`config.mk`:
```
export PLATFORM = asap7
export DESIGN_NAME = mc_controller
export DESIGN_NICKNAME = d
export VERILOG_FILES = /design/src/rtl/mc_controller_pkg.sv /design/src/rtl/mc_decode.sv /design/src/rtl/mc_controller.sv
export SDC_FILE = /design/constraint.sdc
export NUM_CORES = 1
export LEC_CHECK = 0
export CAP_MARGIN = 10
export CELL_PAD_IN_SITES_DETAIL_PLACEMENT = 1
export CELL_PAD_IN_SITES_GLOBAL_PLACEMENT = 1
export CORE_MARGIN = 1.2
export CORE_UTILIZATION = 48
export CORNER = BC
export CTS_CLUSTER_DIAMETER = 8
export CTS_CLUSTER_SIZE = 14
export DETAILED_ROUTE_END_ITERATION = 8
export DONT_BUFFER_PORTS = 1
export PLACE_DENSITY = 0.82
export SLEW_MARGIN = 20
export SYNTH_ARGS = -nofsm -noshare
export SYNTH_HDL_FRONTEND = slang
export SYNTH_SLANG_ARGS = --single-unit
export TNS_END_PERCENT = 100
```
`constraint.sdc`:
```
# times in ps, capacitances in fF
create_clock -name clk -period 360 [get_ports clk]
set_clock_uncertainty 10 [all_clocks]
set_input_delay 90 -clock clk [delete_from_list [all_inputs] [get_ports clk]]
set_output_delay 90 -clock clk [all_outputs]
set_load 1 [all_outputs]
```
`src/rtl/mc_controller_pkg.sv`:
```
// rtl/mc_controller_pkg.sv - shared state, opcode, function and mux select codes for the multi-cycle controller
package mc_defs;

    typedef enum logic [2:0] {
        S_FETCH  = 3'd0,
        S_DECODE = 3'd1,
        S_EXEC   = 3'd2,
        S_MEM    = 3'd3,
        S_WB     = 3'd4,
        S_FAULT  = 3'd7
    } state_t;

    localparam logic [5:0] OP_RTYPE = 6'h00;
    localparam logic [5:0] OP_ORI   = 6'h0d;
    localparam logic [5:0] OP_LUI   = 6'h0f;
    localparam logic [5:0] OP_LW    = 6'h23;
    localparam logic [5:0] OP_SW    = 6'h2b;
    localparam logic [5:0] OP_BEQ   = 6'h04;
    localparam logic [5:0] OP_J     = 6'h02;
    localparam logic [5:0] OP_JAL   = 6'h03;

    localparam logic [5:0] FN_ADDU  = 6'h21;
    localparam logic [5:0] FN_SUBU  = 6'h23;
    localparam logic [5:0] FN_SLL   = 6'h00;
    localparam logic [5:0] FN_JR    = 6'h08;

    localparam logic [2:0] ALU_ADD  = 3'b000;
    localparam logic [2:0] ALU_SUB  = 3'b001;
    localparam logic [2:0] ALU_OR   = 3'b010;
    localparam logic [2:0] ALU_SLL  = 3'b011;
    localparam logic [2:0] ALU_LUI  = 3'b100;

    localparam logic [1:0] PC_ALU    = 2'b00;
    localparam logic [1:0] PC_ALUOUT = 2'b01;
    localparam logic [1:0] PC_JUMP   = 2'b10;
    localparam logic [1:0] PC_RS     = 2'b11;

    localparam logic [1:0] A_PC = 2'b00;
    localparam logic [1:0] A_RS = 2'b01;
    localparam logic [1:0] A_RT = 2'b10;

    localparam logic [1:0] B_RT    = 2'b00;
    localparam logic [1:0] B_FOUR  = 2'b01;
    localparam logic [1:0] B_IMM   = 2'b10;
    localparam logic [1:0] B_IMMSH = 2'b11;

    localparam logic [1:0] RD_RT = 2'b00;
    localparam logic [1:0] RD_RD = 2'b01;
    localparam logic [1:0] RD_RA = 2'b10;

    localparam logic [2:0] M2R_ALUOUT = 3'b000;
    localparam logic [2:0] M2R_MDR    = 3'b001;
    localparam logic [2:0] M2R_PC     = 3'b010;

    // Bit positions of the one-hot instruction class vector.
    localparam int NCLASS  = 11;
    localparam int CL_ADDU = 0;
    localparam int CL_SUBU = 1;
    localparam int CL_SLL  = 2;
    localparam int CL_JR   = 3;
    localparam int CL_ORI  = 4;
    localparam int CL_LUI  = 5;
    localparam int CL_LW   = 6;
    localparam int CL_SW   = 7;
    localparam int CL_BEQ  = 8;
    localparam int CL_J    = 9;
    localparam int CL_JAL  = 10;

endpackage

```
`src/rtl/mc_decode.sv`:
```
// rtl/mc_decode.sv - combinational op/funct to one-hot instruction class decoder
//   op, funct  : instruction register fields
//   instrClass : one-hot class, all zero when unsupported
//   legal      : set when op/funct is a supported instruction
module mc_decode
    import mc_defs::*;
(
    input  logic [5:0]        op,
    input  logic [5:0]        funct,
    output logic [NCLASS-1:0] instrClass,
    output logic              legal
);

    always_comb begin
        instrClass = '0;
        case (op)
            OP_RTYPE: begin
                case (funct)
                    FN_ADDU: instrClass[CL_ADDU] = 1'b1;
                    FN_SUBU: instrClass[CL_SUBU] = 1'b1;
                    FN_SLL:  instrClass[CL_SLL]  = 1'b1;
                    FN_JR:   instrClass[CL_JR]   = 1'b1;
                    default: ;
                endcase
            end
            OP_ORI:  instrClass[CL_ORI] = 1'b1;
            OP_LUI:  instrClass[CL_LUI] = 1'b1;
            OP_LW:   instrClass[CL_LW]  = 1'b1;
            OP_SW:   instrClass[CL_SW]  = 1'b1;
            OP_BEQ:  instrClass[CL_BEQ] = 1'b1;
            OP_J:    instrClass[CL_J]   = 1'b1;
            OP_JAL:  instrClass[CL_JAL] = 1'b1;
            default: ;
        endcase
        legal = |instrClass;
    end

endmodule

```
`src/rtl/mc_controller.sv`:
```
// rtl/mc_controller.sv - multi-cycle MIPS control FSM with memory wait timeout, fault and retire counter
//   clk, reset         : clock, synchronous active-high reset
//   op, funct, zero    : IR fields and ALU zero flag
//   mem_ready          : memory completes the current access this cycle
//   pcWrite..aluControl: datapath enables and mux selects
//   state              : current FSM state code
//   instr_done, retired: retirement pulse and wrapping retire count
//   fault              : sticky illegal-instruction / timeout flag
module mc_controller
    import mc_defs::*;
#(
    parameter int CNT_W       = 32,
    parameter int WAIT_W      = 8,
    parameter int MEM_TIMEOUT = 16
) (
    input  logic             clk,
    input  logic             reset,
    input  logic [5:0]       op,
    input  logic [5:0]       funct,
    input  logic             zero,
    input  logic             mem_ready,
    output logic             pcWrite,
    output logic [1:0]       pcSrc,
    output logic             iorD,
    output logic             memRead,
    output logic             memWrite,
    output logic             irWrite,
    output logic             regWrite,
    output logic [1:0]       regDst,
    output logic [2:0]       memtoReg,
    output logic [1:0]       aluSrcA,
    output logic [1:0]       aluSrcB,
    output logic             extOp,
    output logic [2:0]       aluControl,
    output logic [2:0]       state,
    output logic             instr_done,
    output logic [CNT_W-1:0] retired,
    output logic             fault
);

    localparam bit               TIMEOUT_EN = (MEM_TIMEOUT != 0);
    localparam logic [WAIT_W-1:0] WAIT_LAST = WAIT_W'(MEM_TIMEOUT - 1);

    state_t             curState;
    state_t             nextState;
    logic [NCLASS-1:0]  cls;
    logic               legal;
    logic               isRAlu;
    logic               retireNow;
    logic               timeoutHit;
    logic [WAIT_W-1:0]  waitCnt;
    logic [CNT_W-1:0]   retiredCnt;

    mc_decode uDecode (
        .op         (op),
        .funct      (funct),
        .instrClass (cls),
        .legal      (legal)
    );

    assign isRAlu     = cls[CL_ADDU] | cls[CL_SUBU] | cls[CL_SLL];
    // A ready in the last allowed cycle still completes normally.
    assign timeoutHit = TIMEOUT_EN && !mem_ready && (waitCnt == WAIT_LAST);

    always_ff @(posedge clk) begin
        if (reset) begin
            curState <= S_FETCH;
        end else begin
            curState <= nextState;
        end
    end

    always_comb begin
        nextState = curState;
        retireNow = 1'b0;
        case (curState)
            S_FETCH: begin
                if (mem_ready) begin
                    nextState = S_DECODE;
                end else if (timeoutHit) begin
                    nextState = S_FAULT;
                end
            end
            S_DECODE: begin
                if (!legal) begin
                    nextState = S_FAULT;
                end else if (cls[CL_J] | cls[CL_JAL]) begin
                    nextState = S_FETCH;
                    retireNow = 1'b1;
                end else begin
                    nextState = S_EXEC;
                end
            end
            S_EXEC: begin
                if (cls[CL_BEQ] | cls[CL_JR]) begin
                    nextState = S_FETCH;
                    retireNow = 1'b1;
                end else if (cls[CL_LW] | cls[CL_SW]) begin
                    nextState = S_MEM;
                end else begin
                    nextState = S_WB;
                end
            end
            S_MEM: begin
                if (mem_ready) begin
                    if (cls[CL_LW]) begin
                        nextState = S_WB;
                    end else begin
                        nextState = S_FETCH;
                        retireNow = 1'b1;
                    end
                end else if (timeoutHit) begin
                    nextState = S_FAULT;
                end
            end
            S_WB: begin
                nextState = S_FETCH;
                retireNow = 1'b1;
            end
            S_FAULT: nextState = S_FAULT;
            default: nextState = S_FAULT;
        endcase
    end

    always_ff @(posedge clk) begin
        if (reset) begin
            waitCnt    <= '0;
            retiredCnt <= '0;
        end else begin
            if (nextState != curState) begin
                waitCnt <= '0;
            end else if ((curState == S_FETCH || curState == S_MEM) && !mem_ready) begin
                waitCnt <= waitCnt + WAIT_W'(1);
            end
            if (retireNow) begin
                retiredCnt <= retiredCnt + CNT_W'(1);
            end
        end
    end

    always_comb begin
        pcWrite    = 1'b0;
        pcSrc      = PC_ALU;
        iorD       = 1'b0;
        memRead    = 1'b0;
        memWrite   = 1'b0;
        irWrite    = 1'b0;
        regWrite   = 1'b0;
        regDst     = RD_RT;
        memtoReg   = M2R_ALUOUT;
        aluSrcA    = A_PC;
        aluSrcB    = B_RT;
        extOp      = 1'b0;
        aluControl = ALU_ADD;
        case (curState)
            S_FETCH: begin
                memRead = 1'b1;
                aluSrcB = B_FOUR;
                if (mem_ready) begin
                    irWrite = 1'b1;
                    pcWrite = 1'b1;
                end
            end
            S_DECODE: begin
                // Branch target is computed here speculatively into ALUOut.
                aluSrcB = B_IMMSH;
                extOp   = 1'b1;
                if (cls[CL_J] | cls[CL_JAL]) begin
                    pcWrite = 1'b1;
                    pcSrc   = PC_JUMP;
                end
                if (cls[CL_JAL]) begin
                    regWrite = 1'b1;
                    regDst   = RD_RA;
                    memtoReg = M2R_PC;
                end
            end
            S_EXEC: begin
                if (isRAlu) begin
                    aluSrcA    = cls[CL_SLL] ? A_RT : A_RS;
                    aluControl = cls[CL_SLL] ? ALU_SLL : (cls[CL_SUBU] ? ALU_SUB : ALU_ADD);
                end
                if (cls[CL_ORI]) begin
                    aluSrcA    = A_RS;
                    aluSrcB    = B_IMM;
                    aluControl = ALU_OR;
                end
                if (cls[CL_LUI]) begin
                    aluSrcB    = B_IMM;
                    aluControl = ALU_LUI;
                end
                if (cls[CL_LW] | cls[CL_SW]) begin
                    aluSrcA = A_RS;
                    aluSrcB = B_IMM;
                    extOp   = 1'b1;
                end
                if (cls[CL_BEQ]) begin
                    aluSrcA    = A_RS;
                    aluControl = ALU_SUB;
                    pcWrite    = zero;
                    pcSrc      = PC_ALUOUT;
                end
                if (cls[CL_JR]) begin
                    pcWrite = 1'b1;
                    pcSrc   = PC_RS;
                end
            end
            S_MEM: begin
                iorD     = 1'b1;
                memRead  = cls[CL_LW];
                memWrite = cls[CL_SW];
            end
            S_WB: begin
                regWrite = 1'b1;
                regDst   = isRAlu ? RD_RD : RD_RT;
                memtoReg = cls[CL_LW] ? M2R_MDR : M2R_ALUOUT;
            end
            default: ;
        endcase
        // Nothing may be written while reset is asserted, whatever state we are in.
        if (reset) begin
            pcWrite  = 1'b0;
            irWrite  = 1'b0;
            regWrite = 1'b0;
            memRead  = 1'b0;
            memWrite = 1'b0;
        end
    end

    assign state      = curState;
    assign fault      = (curState == S_FAULT);
    assign instr_done = retireNow & ~reset;
    assign retired    = retiredCnt;

endmodule

```
==> metrics, run 1 <==
worst skew pair latency 40 ps; status completed; Die Ht 11.78 um; Worst slew margin 0.7735; most frequent cells in the layout INVx1 (60), DFFHQNx1 (43), AND3x1 (28); Pre-antenna DRT Iters 3; Finished Core Util 0.5152; worst-path maximum fanout 7; Port Buf Inserts 0; post-route ant nets 0; die width between 10 and 15 um; CTS Sinks 43; Netlist cell types 36; Hold WC Path Type input port to flip-flop; Worst Hold Depth 1; RSZ-0062 raised after global routing no; Worst R2R Path Depth 6; CTS root buffer BUFx2; first-iteration detailed-routing DRC count approximately 110; CP Capture Type output pin; detailed-route wire length ~930 um; clk buf depth 2; WL per Instance about 2.2 um; Worst Max-Slew Pin Slew 72.47 ps; Highest Clock Rate between 2000 and 3000 MHz; Final Cycle Share 0.9507; die area between 100 and 150 sq um; core box area roughly 85 sq um; Top Ports 74; DP Wirelength approximately 730 um; max-cap viol count 0; Starting Density 0.4956; setup TNS 0 ps; footprint of the multi-input gates about 26 sq um; drt drc 0; vias in the first global route 3100; Post-Syn Nets roughly 370; largest net degree at the start of global routing 30; Hold WS approximately 31 ps; Final Non-Filler Cells between 400 and 500; GRT Util Overall 0.08130; sequential cell area roughly 13 sq um; Place WS about 17 ps; placed insts 414; most common cell after layout, fill and taps aside INVx1; gpl congestion around 0.54; Lkg Pwr around 27 nW; Worst VDD drop 3.457 mV; CTS tree built; Post-CTS Setup Inserts 0; cell area after placement approximately 43 sq um; setup slack after layout 17.76 ps; post-cts resize count 0; CP Launch Type input port; post-synthesis sequential area ratio 0.2968; number of core rows 34; CTS Buf Count 5; Mapped Cells 358; total grt overflow 0; cell area power density approximately 12000 mW/mm^2; antenna diode count 0; critical path class input port to output pin; minimum clock period 342.2 ps; Syn. warnings 1; Avg Inst Size Synth around 0.12 sq um; Layout Area Growth over Synthesis 3.968%; global-route wire length before repair 1.493 mm; Final nets approximately 370; Critical Path AT 242 ps; Pins Over Slew Limit 0; layout filler cell count approximately 610; total chip power approximately 0.53 mW; Fin. Hold Viols 0; synthesized area 42.25 sq um; design area ~44 sq um; share of cells above drive strength 1 0.2465; vias 3198; clk slew on worst S/H paths between 20 and 30 ps; FF+latch count, synth 43; Final Setup Violations 0; hold-fix buffer count after cts 0; H-tree depth 2; Worst Path Required 260 ps; vias per cell about 7.6
[path summary, 6_finish.rpt]
check	startpoint	endpoint	slack, ps
min reg2reg	retired[3]	retired[3]	32
min	reset	retired[29]	31
max	op[3]	instr_done	18
max reg2reg	retired[9]	retired[31]	63
[state kept, by name, summed over array words and instances, names as in the netlist]
register  count
waitCnt       8
state         3
retired      32
[synthesized netlist by cell type]
cell type  number  area (sq um)
AND5x1          3        0.3499
XOR2x2          4        0.6415
TIELOx1         1       0.04374
AOI22x1         1        0.1458
AO22x1          1        0.1312
OA31x2          3        0.6561
AO21x2          1        0.1021
NOR3x1          3        0.4811
OR4x2           3        0.3499
OA211x2         6        0.6998
OR5x1          12         1.400
AND3x2          5        0.5103
AOI211x1        4        0.6998
AND4x2          2        0.2333
DFFHQNx1       43         12.54
AO31x2          8         1.866
OR4x1          15         1.531
AO32x1          2        0.2333
NAND3x1         2        0.3208
BUFx2          16         1.166
INVx4           1       0.08748
XNOR2x2         4        0.6415
AND3x1         28         2.449
AO21x1         13         1.137
AND2x2         13         1.137
OAI21x1        15         1.750
OA21x2         15         1.531
NOR2x1         19         1.662
AO221x1         1        0.1458
OR2x2          10        0.8748
OR3x1          27         2.362
AND4x1          6        0.6124
NAND2x1         6        0.5249
BUFx6f          1        0.1458
INVx1          60         2.624
AOI21x1         4        0.4666
[layout make-up]
| type | instances | share of cell area |
|---|---|---|
| repair buffers | 5 | 0.01128 |
| inverters | 61 | 0.06173 |
| flip-flops and latches | 43 | 0.2854 |
| tie cells | 1 | 0.0009957 |
| clock inverters | 1 | 0.001659 |
| multi-input cells | 236 | 0.5838 |
| well taps | 68 | 0.04514 |
| clock buffers | 6 | 0.009957 |
[report_power, final]
group	internal, mW	total [mW]	switching, mW
Sequential	0.197	0.208	0.0112
Combinational	0.0951	0.236	0.141
Clock	0.0240	0.0821	0.0581
Total	0.316	0.526	0.210
[layer usage]
layer | GRT usage | wire length (um) | vias to the layer above
M4 | 0.03521 | 106 | 39
M1 | - | - | 1247
M5 | 0.01894 | 37 | 0
M2 | 0.1679 | 336 | 1731
M3 | 0.1716 | 453 | 181
M7 | 0 | 0 | -
M6 | 0 | 0 | 0
[critical path: stages]
cell and delay (ps):
OR4x2 35, OR5x1 42, AO21x2 29, INVx4 9
OR3x1 16, AND2x2 18
[cell families after synthesis]
group	count (synthesis)	share of synthesized area
AO/OA/AOI/OAI	74	0.2264
XOR/XNOR	8	0.03037
buffers and inverters	78	0.09524
flip-flops	43	0.2968
other	1	0.001035
AND/OR/NAND/NOR	154	0.3502
Note: power is estimated with default switching activity, not from simulation.
==> run 2, diff against run 1 <==
--- a/config.mk
+++ b/config.mk
@@ -18,2 +18,3 @@
 export PLACE_DENSITY = 0.82
+export RECOVER_POWER = 25
 export SLEW_MARGIN = 20
==> constraint.sdc (replaced) <==
# times in ps, capacitances in fF
create_clock -name clk -period 360 [get_ports clk]
set_clock_uncertainty 10 [all_clocks]
set_input_delay 72 -clock clk [delete_from_list [all_inputs] [get_ports clk]]
set_output_delay 72 -clock clk [all_outputs]
set_load 1 [all_outputs]
==> run 2 against run 1 <==
  * Setup slack gained 30 ps
  * Total power grew 4.5%
  * Global-route usage grew 0.17 points
  * First-iteration DRC count shrank 36%
  * Via count grew 0.19%
  * Non-clock buffer count shrank 1
  * Fmax grew 9.7%
  * Clock-buffer cell count grew 1
  * Final area grew 0.43%
  * Sequential share of layout area shrank 0.12 points
  * Worst hold slack lost 19 ps
  * Core utilization grew 0.22 points
  * Critical path type is now flip-flop to output pin
  * Highest routed layer unchanged
==> metrics, run 2 (synthesis gave the netlist of run 1 again) <==
first-iteration detailed-routing DRC count 68 (-36%); net switching fraction of the power 0.3881 (-0.01081); Final Setup Violations 0 (unchanged); DP Wirelength 726.7 um (about the same); die width 11.78 um (unchanged); Layout Area Growth over Synthesis 4.416%; CTS root buffer BUFx2; antenna diode count 0 (unchanged); Final Cycle Share 0.8665 (-0.08418); Critical Path AT 230 ps (-12 ps); setup TNS 0 ps (unchanged); footprint of the multi-input gates 25.65 sq um (unchanged); Worst Max-Slew Pin Slew 114.8 ps (+42.36 ps); Pre-antenna DRT Iters 4 (+1); post-route ant nets 0 (unchanged); r2r startpoint retired[7]; post-cts resize count 0 (unchanged); status completed; max-cap viol count 0 (unchanged); Worst Hold Depth 1 (unchanged); gpl congestion 0.5346 (-0.56%); CTS Buf Count 5 (unchanged); Starting Density 0.4956 (unchanged); placed insts 413 (-0.24%); Post-CTS Setup Inserts 0 (unchanged); largest net degree at the start of global routing 25 (-17%); Worst R2R Path Depth 6 (unchanged); clock power share 0.196 (+0.040); most frequent cells in the layout INVx1 (60), DFFHQNx1 (43), AND3x1 (28); critical path class flip-flop to output pin; CP Capture Type output pin; H-tree depth 2 (unchanged); vias in the first global route 3085 (-0.48%); Crit Reg-Reg Endpoint retired[31]; drt drc 0 (unchanged); design area 44.12 sq um (+0.43%); Worst VDD drop 3.404 mV (-1.5%); share of cells above drive strength 1 0.2465 (unchanged); GRT Util Overall 0.08299 (+0.001694); Place WS 48.49 ps (+31.19 ps); die area 138.8 sq um (unchanged); Worst Path Required 278 ps (+18 ps); layout filler cell count 607 (-0.33%); Fin. Hold Viols 0 (unchanged); Highest Clock Rate 3206 MHz (+9.7%); number of core rows 34 (unchanged); hold-fix buffer count after cts 0 (unchanged); Reg power frac 0.379 (-0.017); vias per cell 7.610 (+0.19%); CTS Sinks 43 (unchanged); flop2flop setup slack 65 ps (+2 ps); Worst slew margin 0.6412 (-0.1324); detailed-route wire length 940 um (+0.64%); Die Ht 11.78 um (unchanged); setup slack after layout 48.07 ps (+30.30 ps); combinational power share 0.425 (-0.023); worst-path maximum fanout 15 (+8); global-route wire length before repair 1.523 mm (+2.0%); max reg flops 32 (unchanged); Final Non-Filler Cells 421 (unchanged); Sw Pwr 0.2135 mW (+1.7%); Lkg Pwr 26.73 nW (+0.24%); cell area power density 12470 mW/mm^2 (+4.0%); clk buf depth 2 (unchanged); Pins Over Slew Limit 0 (unchanged); HP Start reset; Port Buf Inserts 0 (unchanged); sequential cell area 12.54 sq um (unchanged); Final nets 368 (-0.27%); WL per Instance 2.233 um (+0.64%); clk slew on worst S/H paths 31 ps (about the same); minimum clock period 311.9 ps (-30.30 ps); hold endpoint retired[16]; Top Ports 74 (unchanged); CP Launch Type flip-flop; P_int 0.3366 mW (+6.4%); worst skew pair latency 41 ps (about the same); CTS tree built; total grt overflow 0 (unchanged); core box area 85.26 sq um (unchanged); cell area after placement 43.33 sq um (-0.20%); vias 3204 (+0.19%); RSZ-0062 raised after global routing no; most common cell after layout, fill and taps aside INVx1; Hold WC Path Type input port to flip-flop
-- run 2: changes by cell type in the layout (fill, tap and decap cells not counted) --
cell / previous run / this run
BUFx12: 0 / 1
BUFx2: 6 / 5
BUFx3: 4 / 3
BUFx4f: 0 / 1
-- run 2: worst max-delay path by stage --
stage          cells after the start          end  slack [ps]     start
6_report                           7   instr_done          48  state[2]
3_5_place_dp                       7  retired[21]          48     op[3]
5_1_grt                            7   instr_done          38  state[2]
3_3_place_gp                       7  retired[21]          52     op[3]
2_1_floorplan                      6   instr_done          64     op[3]
4_1_cts                            7   instr_done          47  state[2]
-- run 2: final cells by class --
| type | count | area share |
|---|---|---|
| Tap cell | 68 | 0.04494 |
| Sequential cell | 43 | 0.2842 |
| Clock inverter | 1 | 0.001652 |
| Timing Repair Buffer | 4 | 0.009253 |
| Clock buffer | 7 | 0.01619 |
| Inverter | 61 | 0.06147 |
| Tie cell | 1 | 0.0009914 |
| Multi-Input combinational cell | 236 | 0.5813 |
-- run 2: critical path, cell delays in order, from the launching register on --
cell and delay, ps:
DFFHQNx1 39, BUFx3 24, INVx1 21, OR3x1 31, AO21x2 29, INVx4 9
OR3x1 15, AND2x2 18
-- run 2: per-layer routing --
metal  GRT usage  vias to the layer above  wire (um)
M2        0.1754                     1755        358
M4       0.03579                       40         90
M3        0.1694                      163        451
M7             0                        -          0
M6             0                        0          0
M1             -                     1246          -
M5       0.02254                        0         39
-- run 2: stage by stage --
step	hold slack, ps	util	power, mW
6_report	12.53	0.5174	0.5501
5_1_grt	9.470	0.5174	0.5699
4_1_cts	10.93	0.5174	0.5525
3_5_place_dp	30.03	0.5082	0.4502
3_3_place_gp	30.27	0.5082	0.4480
2_1_floorplan	27.55	-	0.4289
-- run 2: power groups by stage --
stage / Sequential, mW / Combinational, mW / Clock, mW
floorplan: 0.211 / 0.217 / 0
global placement: 0.216 / 0.232 / 0
detailed placement: 0.216 / 0.234 / 0
CTS: 0.209 / 0.235 / 0.109
global route: 0.210 / 0.246 / 0.114
finish: 0.209 / 0.234 / 0.108
==> run 3, diff against run 2 <==
- CORE_UTILIZATION: 48 -> 46
- PLACE_DENSITY: 0.82 -> 0.79
==> run 3 against run 2 <==
  * First-iteration DRC count is 16% lower
  * Clock power is 15% higher
  * Largest cell class unchanged
  * Wire length rose by 0.32%
  * Critical path depth is 1 lower
  * Non-clock buffer count is 1 higher
  * Sequential cell count unchanged
  * Final area up 0.43%
  * Cell count increased by 0.24%
  * Combinational power decreased by 3%
  * Worst hold slack got worse by 1.4 ps
  * Register-to-register slack about the same
  * Critical path type unchanged
==> metrics, run 3 (synthesis gave the netlist of run 1 again) <==
status completed; Pre-antenna DRT Iters 2 (-2); Sw Pwr 0.2172 mW (+1.7%); total grt overflow 0 (unchanged); die width 11.98 um (+1.7%); cell area power density 12850 mW/mm^2 (+3.1%); Crit Reg-Reg Endpoint retired[31]; flop2flop setup slack 66 ps (about the same); max-cap viol count 0 (unchanged); Lkg Pwr 26.98 nW (+0.94%); RSZ-0062 raised after global routing no; WL per Instance 2.235 um (about the same); gpl congestion 0.5554 (+3.9%); GRT Util Overall 0.07667 (-0.006326); net switching fraction of the power 0.3816 (-0.006566); die area 143.6 sq um (+3.5%); Final Setup Violations 0 (unchanged); first-iteration detailed-routing DRC count 57 (-16%); Worst Hold Depth 1 (unchanged); hold-fix buffer count after cts 0 (unchanged); H-tree depth 2 (unchanged); Hold WC Path Type input port to flip-flop; setup TNS 0 ps (unchanged); Critical Path AT 246 ps (+16 ps); number of core rows 34 (unchanged); Port Buf Inserts 0 (unchanged); vias per cell 7.618 (+0.11%); r2r startpoint retired[9]; detailed-route wire length 943 um (+0.32%); post-cts resize count 0 (unchanged); CTS root buffer BUFx2; minimum clock period 327.8 ps (+15.83 ps); largest net degree at the start of global routing 20 (-20%); Starting Density 0.4843 (-0.01126); post-route ant nets 0 (unchanged); clock power share 0.219 (+0.023); global-route wire length before repair 1.508 mm (-0.98%); most common cell after layout, fill and taps aside INVx1; core box area 87.25 sq um (+2.3%); hold endpoint retired[16]; antenna diode count 0 (unchanged); combinational power share 0.401 (-0.024); CP Capture Type output pin; CTS Sinks 43 (unchanged); Final Cycle Share 0.9105 (+0.04397); CTS Buf Count 5 (unchanged); Layout Area Growth over Synthesis 4.865%; Final nets 369 (+0.27%); Post-CTS Setup Inserts 0 (unchanged); Die Ht 11.98 um (+1.7%); DP Wirelength 732.4 um (+0.78%); vias in the first global route 3125 (+1.3%); Worst Max-Slew Pin Slew 106.9 ps (-7.918 ps); share of cells above drive strength 1 0.2486 (+0.002129); Top Ports 74 (unchanged); layout filler cell count 624 (+2.8%); total chip power 0.5693 mW (+3.5%); drt drc 0 (unchanged); CP Launch Type flip-flop; Place WS 49.43 ps (+0.9400 ps); Worst R2R Path Depth 6 (unchanged); CTS tree built; Worst slew margin 0.6659 (+0.02474); P_int 0.3520 mW (+4.6%); clk slew on worst S/H paths 33 ps (+2 ps); Hold WS 11.16 ps (-1.368 ps); max reg flops 32 (unchanged); worst-path maximum fanout 8 (-7); Fin. Hold Viols 0 (unchanged); critical path class flip-flop to output pin; footprint of the multi-input gates 25.65 sq um (unchanged); clk buf depth 2 (unchanged); vias 3215 (+0.34%); worst skew pair latency 42 ps (about the same); Reg power frac 0.380 (about the same); Worst Path Required 278 ps (about the same); setup slack after layout 32.24 ps (-15.83 ps); HP Start reset; Pins Over Slew Limit 0 (unchanged); Highest Clock Rate 3051 MHz (-4.8%); Worst VDD drop 2.866 mV (-16%); most frequent cells in the layout INVx1 (60), DFFHQNx1 (43), AND3x1 (28); sequential cell area 12.54 sq um (unchanged)
-- run 3: power groups by stage --
stage	Clock [mW]	Sequential, mW	Combinational, mW
global route	0.131	0.218	0.238
finish	0.124	0.217	0.228
CTS	0.126	0.216	0.229
floorplan	0	0.211	0.217
global placement	0	0.223	0.226
detailed placement	0	0.224	0.228
-- run 3: through the flow --
stage          cell area (sq um)  cells  utilization
2_1_floorplan              42.25    358            -
3_5_place_dp               43.36    414       0.4970
4_1_cts                    44.31    422       0.5079
3_3_place_gp               43.36    414       0.4970
6_report                   44.31    422       0.5079
5_1_grt                    44.31    422       0.5079
-- run 3: critical path, cell delays in order, from the launching register on --
cell,delay [ps]
DFFHQNx1,64
INVx1,29
OR3x1,36
AO21x2,30
INVx4,9
OR3x1,17
AND2x2,18
-- run 3: final cells by class --
class / instances / share of cell area
tie: 1 / 0.0009872
multi-input combinational: 236 / 0.5788
timing repair buffer: 5 / 0.009872
inverter: 61 / 0.06120
clock buffer: 6 / 0.01810
clock inverter: 2 / 0.003291
sequential: 43 / 0.2830
tap: 68 / 0.04475
-- run 3: how the worst max path moves through the flow --
stage	start	end	slack, ps
floorplan	op[3]	instr_done	64
detailed placement	op[3]	retired[21]	49
global route	state[0]	instr_done	21
finish	state[0]	instr_done	32
global placement	op[3]	retired[21]	52
CTS	state[0]	instr_done	30
-- run 3: per-layer routing --
metal	routed length, um	track usage	part of all wire	up-vias
M1	-	-	-	1248
M2	354	0.1574	0.38	1743
M3	450	0.1580	0.48	186
M4	111	0.03784	0.12	38
M5	26	0.01838	0.028	0
M6	0	0	0	0
M7	0	0	0	-
